$ cat src/rtl/reg_write_arbiter_pkg.sv
// Shared widths and FSM state encoding for the register write arbiter.
package reg_write_arbiter_pkg;

    localparam int unsigned DATA_W     = 8;
    localparam int unsigned DEF_ADDR_W = 3;

    typedef enum logic [0:0] {
        ST_IDLE  = 1'b0,
        ST_WRITE = 1'b1
    } state_t;

endpackage

$ cat src/rtl/reg_write_arbiter_reg_bank.sv
// Register bank: NUM_REGS x DATA_W registers, per-register write enable,
// shared write data, combinational read mux (zero for out-of-range reads).
module reg_bank
    import reg_write_arbiter_pkg::*;
#(
    parameter int unsigned NUM_REGS = 6,
    parameter int unsigned ADDR_W   = DEF_ADDR_W
) (
    input  logic                clk,
    input  logic                rst,
    input  logic [NUM_REGS-1:0] we,
    input  logic [DATA_W-1:0]   wd,
    input  logic [ADDR_W-1:0]   rd_addr,
    output logic [DATA_W-1:0]   rd_data
);

    logic [DATA_W-1:0] regs [NUM_REGS];

    always_ff @(posedge clk or posedge rst) begin
        if (rst) begin
            for (int unsigned i = 0; i < NUM_REGS; i++) begin
                regs[i] <= '0;
            end
        end else begin
            for (int unsigned i = 0; i < NUM_REGS; i++) begin
                if (we[i]) begin
                    regs[i] <= wd;
                end
            end
        end
    end

    // Decoded read mux; addresses with no matching register read as zero.
    always_comb begin
        rd_data = '0;
        for (int unsigned i = 0; i < NUM_REGS; i++) begin
            if (rd_addr == ADDR_W'(i)) begin
                rd_data = regs[i];
            end
        end
    end

endmodule

$ cat src/rtl/reg_write_arbiter.sv
// Round-robin arbiter granting one write requester at a time into a shared
// register bank; one write every two cycles, registered grant/strobe outputs.
module reg_write_arbiter
    import reg_write_arbiter_pkg::*;
#(
    parameter int unsigned NUM_REQ  = 4,
    parameter int unsigned NUM_REGS = 6,
    parameter int unsigned ADDR_W   = DEF_ADDR_W
) (
    input  logic                        CLK,
    input  logic                        RST,
    input  logic [NUM_REQ-1:0]          REQ,
    input  logic [NUM_REQ*ADDR_W-1:0]   ADDR,
    input  logic [NUM_REQ*DATA_W-1:0]   WDATA,
    output logic [NUM_REQ-1:0]          GNT,
    output logic [NUM_REGS-1:0]         WE,
    output logic [DATA_W-1:0]           WD,
    output logic                        ERR,
    output logic                        BUSY,
    input  logic [ADDR_W-1:0]           RD_ADDR,
    output logic [DATA_W-1:0]           RD_DATA
);

    localparam int unsigned PTR_W = $clog2(NUM_REQ);

    state_t              state_q, state_d;
    logic [PTR_W-1:0]    ptr_q, ptr_d;
    logic [PTR_W-1:0]    idx_q, idx_d;
    logic [NUM_REQ-1:0]  gnt_q, gnt_d;
    logic [NUM_REGS-1:0] we_q, we_d;
    logic [DATA_W-1:0]   wd_q, wd_d;
    logic                err_q, err_d;
    logic                busy_q, busy_d;

    logic                found;
    logic [PTR_W-1:0]    win;
    logic [PTR_W-1:0]    cand;
    logic [ADDR_W-1:0]   addr_sel;
    logic [DATA_W-1:0]   data_sel;

    always_ff @(posedge CLK or posedge RST) begin
        if (RST) begin
            state_q <= ST_IDLE;
            ptr_q   <= '0;
            idx_q   <= '0;
            gnt_q   <= '0;
            we_q    <= '0;
            wd_q    <= '0;
            err_q   <= 1'b0;
            busy_q  <= 1'b0;
        end else begin
            state_q <= state_d;
            ptr_q   <= ptr_d;
            idx_q   <= idx_d;
            gnt_q   <= gnt_d;
            we_q    <= we_d;
            wd_q    <= wd_d;
            err_q   <= err_d;
            busy_q  <= busy_d;
        end
    end

    // Next state plus the values the outputs take during the following cycle.
    always_comb begin
        state_d  = state_q;
        ptr_d    = ptr_q;
        idx_d    = idx_q;
        gnt_d    = '0;
        we_d     = '0;
        wd_d     = '0;
        err_d    = 1'b0;
        busy_d   = 1'b0;
        found    = 1'b0;
        win      = '0;
        cand     = '0;
        addr_sel = '0;
        data_sel = '0;

        case (state_q)
            ST_IDLE: begin
                // First requester at or above the pointer, wrapping around.
                for (int unsigned i = 0; i < NUM_REQ; i++) begin
                    cand = PTR_W'((32'(ptr_q) + i) % NUM_REQ);
                    if (!found && REQ[cand]) begin
                        found = 1'b1;
                        win   = cand;
                    end
                end
                for (int unsigned k = 0; k < NUM_REQ; k++) begin
                    if (win == PTR_W'(k)) begin
                        addr_sel = ADDR[k*ADDR_W +: ADDR_W];
                        data_sel = WDATA[k*DATA_W +: DATA_W];
                    end
                end
                if (found) begin
                    state_d = ST_WRITE;
                    idx_d   = win;
                    gnt_d   = NUM_REQ'(1) << win;
                    for (int unsigned r = 0; r < NUM_REGS; r++) begin
                        we_d[r] = (addr_sel == ADDR_W'(r));
                    end
                    wd_d    = data_sel;
                    err_d   = (32'(addr_sel) >= NUM_REGS);
                    busy_d  = 1'b1;
                end
            end
            ST_WRITE: begin
                state_d = ST_IDLE;
                if (32'(idx_q) == NUM_REQ - 1) begin
                    ptr_d = '0;
                end else begin
                    ptr_d = idx_q + PTR_W'(1);
                end
            end
            default: begin
                state_d = ST_IDLE;
            end
        endcase
    end

    assign GNT  = gnt_q;
    assign WE   = we_q;
    assign WD   = wd_q;
    assign ERR  = err_q;
    assign BUSY = busy_q;

    reg_bank #(
        .NUM_REGS (NUM_REGS),
        .ADDR_W   (ADDR_W)
    ) u_bank (
        .clk     (CLK),
        .rst     (RST),
        .we      (we_q),
        .wd      (wd_q),
        .rd_addr (RD_ADDR),
        .rd_data (RD_DATA)
    );

endmodule

$ cat config.mk
export PLATFORM = ihp-sg13g2
export DESIGN_NAME = reg_write_arbiter
export DESIGN_NICKNAME = d
export VERILOG_FILES = /design/src/rtl/reg_write_arbiter_pkg.sv /design/src/rtl/reg_write_arbiter_reg_bank.sv /design/src/rtl/reg_write_arbiter.sv
export SDC_FILE = /design/constraint.sdc
export NUM_CORES = 1
export LEC_CHECK = 0
export BUFFER_PORTS_ARGS = -buffer_cell sg13g2_buf_4
export CELL_PAD_IN_SITES_DETAIL_PLACEMENT = 0
export CELL_PAD_IN_SITES_GLOBAL_PLACEMENT = 2
export CORE_UTILIZATION = 39
export DETAILED_ROUTE_END_ITERATION = 7
export GPL_ROUTABILITY_DRIVEN = 0
export PLACE_DENSITY_LB_ADDON = 0.08
export SKIP_LAST_GASP = 1
export SLEW_MARGIN = 20
export SYNTH_ARGS = -nofsm -noshare
export SYNTH_HDL_FRONTEND = slang
export SYNTH_SLANG_ARGS = --single-unit
$ cat constraint.sdc
create_clock -name CLK -period 2 [get_ports CLK]
set_input_delay 0.1 -clock CLK [delete_from_list [all_inputs] [get_ports CLK]]
set_output_delay 0.1 -clock CLK [all_outputs]
set_load 0.02 [all_outputs]
==> reports/results.txt, run 1 <==
Seq/Total Area, Yosys - 0.543
Leakage - 552 nW
Pin count of the biggest net entering global routing - 17
Total GRT Usage - 0.0679
PD cells - 669 nW/µm²
Hold_sp - ADDR[6]
Fillcell total - 892
Avg Cell Area, Syn - 22.4 µm²
Drt pass-1 iters - 4
Commonest non-fill, non-tap cell in the layout - buf_4
Grt total ovfl - 0
Worst r2r path cells - 8
Syn. warnings - 1
Core area - 16,000 µm²
Yosys cell types - 31
Die Wd - 164 µm
Resized Gates After CTS - 0
Period utilization - 0.798
DR WL/cell - 31.7 µm
Setup CP Type - flop to flop
Worst R2R Setup Slack - 400 ps
Initial antenna violation count - 0
CP Launch Type - flop
First-pass GRT wire length - 20.1 mm
Row Count - 33
Initial Util - 0.405
Vias in the first global route - 2,832
Setup TNS - 0 ps
WL final - 12.9 mm
Critical Path RT - 2210 ps
TritonCTS Sinks - 72
Peak supply drop - 5.06 mV
Yosys top cell by area - dfrbpq_1
CTS Hold Bufs - 0
IO Pins - 81
Synth top area share - 0.543
CTS tree - built
Mapped Nets - 343
Worst hold margin - 77.5 ps
Total chip power - 5.45 mW
Max-cap violations - 0
RR Endpoint - WD[1]
N_diodes - 0
Post-route ant nets - 0
Crit path DAT - 1810 ps
Tightest Pin Transition - 436 ps
Dpl hpwl - 10.2 mm
Clock transition at the registers of the reported paths - 30 ps
Hold Violations, Final - 0
Finish-stage setup viols - 0
Hold path cells - 3
Post-route setup slack - 404 ps
Reg2reg start - ptr_q[1]
Setup WS pre-CTS - 437 ps
Clock skew - 3.90 ps
# Taps - 0
Top cells by area, synth - dfrbpq_1, mux2_1, mux4_1, o21ai_1, a221oi_1
Clk root buf - buf_4
Slew Viols, Final - 0
Insertion delay to the later sink of the worst-skew pair - 330 ps
Area delta synth->final - 25.3%
Failing checks - fanout limit
Cts bufs inserted - 17
Worst setup startpoint - ptr_q[1]
Fmax achieved - 0.626 GHz
Synth Cell Area - 6500 µm²
Hold crit path type - input pin to flop
Layout cell share with drive strength beyond 1 - 0.258
Slew HR - 0.826
Multi-input logic area - 2720 µm²
DR iter-0 viols - 115
Post-synth top flop - dfrbpq_1
# Post-CTS Setup Buffers - 0
Number of remaining DRC errors - 0
Worst setup EP type - flop
Most frequent cells in the layout - buf_4, dfrbpq_1, mux2_1
Maximum root-to-sink buffer count - 2
Nets - 454
Status - complete, but fails checks
Chip height - 164 µm
Cells after Synth - 290
Vias per cell - 6.20
Reg area - 3530 µm²
#FFs+latches synth - 72
Die area - 26,900 µm²
CTS HTree Levels - 4
Max-fanout violation count - 1
IO buf count - 80
Tmin final - 1600 ps
DR vias - 2,523
RSZ-0062 raised after global routing - no
Critical path peak fanout - 8
Hold Path End - WE[0]
## per-layer routing
metal | track usage | vias up | wire, µm
Metal1 | - | 1366 | -
Metal2 | 0.160 | 1145 | 6630
Metal3 | 0.116 | 12 | 6230
Metal4 | 0 | 0 | 37
Metal5 | 0 | - | 0
## sequential cells by signal, summed over array words and instances, names as in the netlist
name and count:
WE 6, WD 8, ERR 1, u_bank.regs 48, idx_q 2, ptr_q 2
GNT 4, BUSY 1
## critical path, stage by stage (launching register included)
cell and delay (ps):
dfrbpq_1 180, buf_1 150, nand2_1 70, a221oi_1 290, nor2_1 110, buf_1 190
buf_2 180, mux4_1 230, and2_1 90
## cells by family (layout without fill, tap and decap cells)
family          count (synthesis)  count (layout)  share of synthesized area
simple gates                   70              70                      0.101
xor+xnor                        1               1                    0.00223
mux                            71              71                      0.244
buf+inv                        33             150                     0.0396
flops                          72              72                      0.543
compound gates                 43              43                     0.0700
## how the worst max path moves through the flow
stage          endpoint  slack, ps  depth (start not counted)
3_3_place_gp      WD[0]        470                          8
3_5_place_dp      WD[6]        440                          8
2_1_floorplan      BUSY        440                          1
4_1_cts           WD[6]        420                          8
6_report          WD[1]        400                          8
5_1_grt          GNT[1]        260                          7
## report_power, final
| part | internal, mW | switching (mW) | total (mW) |
|---|---|---|---|
| sequential | 2.73 | 0.247 | 2.98 |
| combinational | 0.881 | 0.592 | 1.47 |
| clock | 0.613 | 0.384 | 0.998 |
## layout make-up
class | count | share of cell area
flip-flops and latches | 72 | 0.433
multi-input cells | 185 | 0.333
repair buffers | 110 | 0.170
clock buffers | 17 | 0.0481
inverters | 15 | 0.0100
clock inverters | 8 | 0.00535
## stage by stage
step                 util  area (µm²)  instances
floorplan               -        6500        290
global placement    0.480        7710        382
detailed placement  0.480        7710        382
CTS                 0.508        8140        407
global route        0.508        8140        407
finish              0.508        8140        407
## cell usage after synthesis (all sizes together), types with 4 or more instances
cell	instances
nor2	8
nand3	4
or4	4
inv	15
nor4	8
a221oi	8
dfrbpq	72
nand2b	4
nor3	5
nor2b	10
buf	18
nand2	11
mux4	15
a22oi	6
or2	4
and2	9
o21ai	14
mux2	56
a21oi	12
Power figures use the tool's default switching activity.
==> run 2, diff against run 1 <==
clock period = 1.5 ns   (was 2 ns; I/O delays follow)
==> reports/results.txt, run 2 (synthesized netlist as in run 1, its figures left out) <==
Status - complete, but fails checks
Failing checks - fanout limit
Clock transition at the registers of the reported paths - 30 ps (about the same)
RSZ-0062 raised after global routing - no
Crit path largest cell delay - 240 ps (-50 ps)
Top reg by flops - u_bank.regs
Most frequent cells in the layout - buf_4, dfrbpq_1, mux2_1
Worst setup path endpoint - WD[1]
Commonest non-fill, non-tap cell in the layout - buf_4
Setup TNS - 0 ps (unchanged)
Die Wd - 164 µm (unchanged)
Peak supply drop - 10.6 mV (+110%)
Fmax achieved - 0.736 GHz (+17%)
Grt total ovfl - 0 (unchanged)
Slew Viols, Final - 0 (unchanged)
Die area - 26,900 µm² (unchanged)
WL final - 12.8 mm (-0.40%)
Maximum root-to-sink buffer count - 2 (unchanged)
Core area - 16,000 µm² (unchanged)
Critical Path RT - 1710 ps (-500 ps)
IO buf count - 80 (unchanged)
Setup CP Type - flop to flop
Crit-path leading delay family - simple AND/OR/NAND/NOR gates
Max-fanout violation count - 1 (unchanged)
First-pass GRT wire length - 20.1 mm (+0.36%)
Critical path cell sequence - nand2b_1 > a21oi_1 > nor2_1 > buf_8 > buf_1 > mux4_1 > and2_1
Vias per cell - 6.15 (-0.77%)
Finish-stage setup viols - 0 (unchanged)
Worst setup startpoint - ptr_q[0]
CP max-delay cell - dfrbpq_1
DR WL/cell - 30.9 µm (-2.6%)
Clock skew - 2.49 ps (-1.42 ps)
Tmin final - 1360 ps (-237 ps)
Slew HR - 0.878 (+0.0524)
TritonCTS Sinks - 72 (unchanged)
# Taps - 0 (unchanged)
Row Count - 33 (unchanged)
Crit path DAT - 1570 ps (-240 ps)
Metal3 wire length - 6.02 mm (-3.5%)
CP Launch Type - flop
Initial Util - 0.405 (unchanged)
Chip height - 164 µm (unchanged)
Max-cap violations - 0 (unchanged)
Worst hold margin - 25.8 ps (-51.7 ps)
CP Depth - 7 (-1)
Final core utilization - 0.513 (+0.00543)
CTS Hold Bufs - 0 (unchanged)
Highest routing layer actually used - Metal4
Worst r2r path cells - 7 (-1)
Critical path peak fanout - 8 (unchanged)
Reg2reg start - ptr_q[0]
N_diodes - 0 (unchanged)
PD cells - 887 nW/µm² (+33%)
Fillcell total - 884 (-0.90%)
Max reg flops - 48 (unchanged)
Hold Violations, Final - 0 (unchanged)
Worst Path Buf+Inv - 2 (-1)
Vias in the first global route - 2,912 (+2.8%)
Layout cell share with drive strength beyond 1 - 0.260 (+0.00163)
Period utilization - 0.906 (+0.108)
Routed Metal4 length - 28 µm (-24%)
Drt pass-1 iters - 4 (unchanged)
CTS tree - built
Number of remaining DRC errors - 0 (unchanged)
DR vias - 2,559 (+1.4%)
Pin count of the biggest net entering global routing - 17 (unchanged)
CTS HTree Levels - 4 (unchanged)
Post-route ant nets - 0 (unchanged)
Clk root buf - buf_4
Tightest Pin Transition - 305 ps (-131 ps)
Leakage - 548 nW (-0.76%)
Total GRT Usage - 0.0679 (+0.0000747)
Nets - 463 (+2.0%)
Area delta synth->final - 26.6%
Cts bufs inserted - 17 (unchanged)
DR iter-0 viols - 88 (-23%)
Initial antenna violation count - 0 (unchanged)
RR Endpoint - WD[1]
Metal2 wire length - 6.80 mm (+2.6%)
Worst R2R Setup Slack - 140 ps (-260 ps)
Hold crit path type - input pin to asynchronous set/reset pin
Worst setup EP type - flop
IO Pins - 81 (unchanged)
Insertion delay to the later sink of the worst-skew pair - 330 ps (about the same)
Dpl hpwl - 10.2 mm (about the same)
run 2: changes by cell type in the layout (fill, tap and decap cells not counted):
cell,before,now
buf_1,27,35
buf_8,16,17
inv_1,23,22
inv_2,0,1
nand2_1,11,10
nand2_2,0,1
run 2: worst min-delay path by stage:
| stage | start | endpoint | slack, ps | depth (start not counted) |
|---|---|---|---|---|
| after floorplan | ADDR[3] | WE[2] | 260 | 3 |
| after global placement | idx_q[0] | ptr_q[0] | 300 | 1 |
| after detailed placement | idx_q[0] | ptr_q[0] | 300 | 1 |
| after global routing | RST | u_bank.regs[27] | 6 | 2 |
| final | RST | u_bank.regs[27] | 30 | 2 |
| after CTS | RST | u_bank.regs[27] | 20 | 2 |
run 2: cell type report:
class,count,area [µm²],share of cell area
repair buffers,119,1470,0.178
flip-flops and latches,72,3530,0.428
clock buffers,17,392,0.0476
multi-input cells,185,2720,0.330
inverters,15,83.5,0.0101
clock inverters,8,43.5,0.00529
run 2: routing by layer:
layer	GRT usage	vias up
Metal1	-	1396
Metal3	0.114	10
Metal2	0.163	1153
Metal5	0	-
Metal4	0	0
run 2: timing repair:
action,in CTS,in global routing
resized for setup,0,1
endpoints found under the setup margin,0,8
setup buffers,0,1
run 2: stage by stage:
| step | power (mW) | instance area [µm²] | cells | worst slack (ps) |
|---|---|---|---|---|
| 6_report | 7.30 | 8230 | 416 | 141 |
| 5_1_grt | 7.67 | 8230 | 416 | 0.990 |
| 4_1_cts | 7.36 | 8220 | 415 | 81.1 |
| 3_5_place_dp | 6.02 | 7790 | 390 | 110 |
| 3_3_place_gp | 6.01 | 7790 | 390 | 132 |
| 2_1_floorplan | 5.34 | 6500 | 290 | 285 |
run 2: report_power, final:
| group | total (mW) | switching, mW | internal, mW |
|---|---|---|---|
| clock | 1.33 | 0.514 | 0.818 |
| sequential | 3.98 | 0.334 | 3.64 |
| combinational | 1.99 | 0.787 | 1.20 |
| total | 7.30 | 1.63 | 5.66 |
==> run 3, diff against run 2 <==
clock period = 1.3 ns   (was 1.5 ns; I/O delays follow)
==> reports/results.txt, run 3 (synthesized netlist as in run 1, its figures left out) <==
Max reg flops - 48 (unchanged)
Clock skew - 6.37 ps (+3.88 ps)
CTS HTree Levels - 4 (unchanged)
Crit path DAT - 1390 ps (-180 ps)
Sw frac - 0.227 (+0.00292)
Worst hold margin - 36.7 ps (+10.9 ps)
Setup TNS - 0 ps (unchanged)
Worst setup EP type - flop
Finish-stage setup viols - 0 (unchanged)
IO Pins - 81 (unchanged)
RSZ-0062 raised after global routing - yes
Initial antenna violation count - 0 (unchanged)
DR WL/cell - 31.3 µm (+1.2%)
IO buf count - 80 (unchanged)
Top Usage Layer GRT - Metal2
GR Util Metal2 - 0.168 (+0.00493)
Top reg by flops - u_bank.regs
Number of remaining DRC errors - 0 (unchanged)
Core area - 16,000 µm² (unchanged)
Clock power frac - 0.180 (-0.002)
DR iter-0 viols - 107 (+22%)
GR Layer Usage Metal3 - 0.116 (+0.00237)
Vias per cell - 6.22 (+1.1%)
Failing checks - fanout limit
Die area - 26,900 µm² (unchanged)
Slew HR - 0.876 (-0.00260)
Switch Pwr - 1.94 mW (+19%)
Row Count - 33 (unchanged)
Max-cap violations - 0 (unchanged)
Crit path largest cell delay - 260 ps (+20 ps)
Initial Util - 0.405 (unchanged)
PD cells - 1020 nW/µm² (+15%)
Total GRT Usage - 0.0697 (+0.00175)
Post-route ant nets - 0 (unchanged)
Critical path peak fanout - 7 (-1)
Layout cell share with drive strength beyond 1 - 0.284 (+0.0248)
Status - complete, but fails checks
Peak supply drop - 12.0 mV (+14%)
CP Launch Type - flop
Max-fanout violation count - 1 (unchanged)
Vias in the first global route - 2,903 (-0.31%)
Hold Violations, Final - 0 (unchanged)
Layout Cells excl Fill - 429 (+3.1%)
Fmax achieved - 0.824 GHz (+12%)
TritonCTS Sinks - 72 (unchanged)
Critical Path RT - 1480 ps (-230 ps)
Setup CP Type - flop to flop
Leakage - 537 nW (-2.0%)
Metal4 Resource Use GR - 0 (unchanged)
Die Wd - 164 µm (unchanged)
# Taps - 0 (unchanged)
WL final - 13.4 mm (+4.4%)
CP max-delay cell - mux4_1
Tmin final - 1210 ps (-146 ps)
Cell mode on critical path - a221oi_1
Nets - 476 (+2.8%)
Cts bufs inserted - 17 (unchanged)
Period utilization - 0.933 (+0.0269)
Chip height - 164 µm (unchanged)
Total chip power - 8.54 mW (+17%)
Slew Viols, Final - 0 (unchanged)
Post-route setup slack - 86.9 ps (-53.8 ps)
Grt total ovfl - 0 (unchanged)
Area delta synth->final - 29.0%
Critical path cell sequence - nand2_2 > a221oi_1 > buf_2 > or2_2 > mux4_1 > a221oi_1
Dpl hpwl - 10.4 mm (+2.1%)
Most frequent cells in the layout - buf_4, dfrbpq_1, mux2_1
DR vias - 2,668 (+4.3%)
Crit-path leading delay family - compound AO/OA/AOI/OAI gates
Pin count of the biggest net entering global routing - 17 (unchanged)
Hold crit path type - input pin to flop
Insertion delay to the later sink of the worst-skew pair - 330 ps (about the same)
Commonest non-fill, non-tap cell in the layout - buf_4
Setup WS pre-CTS - 22.4 ps (-87.7 ps)
Clk root buf - buf_4
First-pass GRT wire length - 20.4 mm (+1.4%)
Drt pass-1 iters - 4 (unchanged)
Reg power frac - 0.539 (-0.006)
Worst Path Buf+Inv - 1 (-1)
Int Pwr - 6.60 mW (+17%)
Inst Count DP - 391 (+0.26%)
Tightest Pin Transition - 312 ps (+6.53 ps)
Maximum root-to-sink buffer count - 2 (unchanged)
CTS tree - built
Gate power share - 0.280 (+0.007)
Final core utilization - 0.523 (+0.00961)
Clock transition at the registers of the reported paths - 30 ps (about the same)
DP Area - 7800 µm² (+0.14%)
Final instance area - 8390 µm² (+1.9%)
N_diodes - 0 (unchanged)
-- run 3: layout make-up --
cell class / instances / area (µm²)
fill: 898 / 7660
inverter: 15 / 83.5
clock buffer: 17 / 392
multi-input combinational: 185 / 2750
clock inverter: 8 / 43.5
sequential: 72 / 3530
timing repair buffer: 132 / 1580
-- run 3: final timing paths --
check	start	endpoint	slack (ps)	cells after the start
max in group asynchronous	RST	WD[5]	480	5
min reg2reg	idx_q[0]	ptr_q[0]	310	1
max reg2reg	ptr_q[1]	WE[5]	90	6
min	ADDR[3]	WE[2]	40	4
min in group asynchronous	RST	u_bank.regs[38]	360	3
max	ptr_q[1]	WE[5]	90	6
-- run 3: timing repair --
item | CTS | global route
setup buffers | 0 | 12
endpoints found under the setup margin | 0 | 16
hold endpoints to repair | 2 | 0
resized for setup | 0 | 9
hold buffers | 1 | 0
-- run 3: power groups by stage --
stage / logic (mW) / clock network, mW / registers (mW)
2_1_floorplan: 1.59 / 0 / 4.57
3_3_place_gp: 2.33 / 0 / 4.62
3_5_place_dp: 2.33 / 0 / 4.64
4_1_cts: 2.35 / 1.58 / 4.60
5_1_grt: 2.60 / 1.68 / 4.69
6_report: 2.39 / 1.54 / 4.60
-- run 3: layer usage --
metal | vias up | wire (µm)
Metal3 | 30 | 6280
Metal4 | 0 | 181
Metal2 | 1232 | 6950
Metal1 | 1406 | -
Metal5 | - | 0
-- run 3: worst reg2reg max path: cells and delay by family, from the launching register on --
kind / cells / stage delay, ps
AOI/OAI and AO/OA: 2 / 260
buffers and inverters: 1 / 140
DFF: 1 / 210
muxes: 1 / 270
and+or+nand+nor: 2 / 200
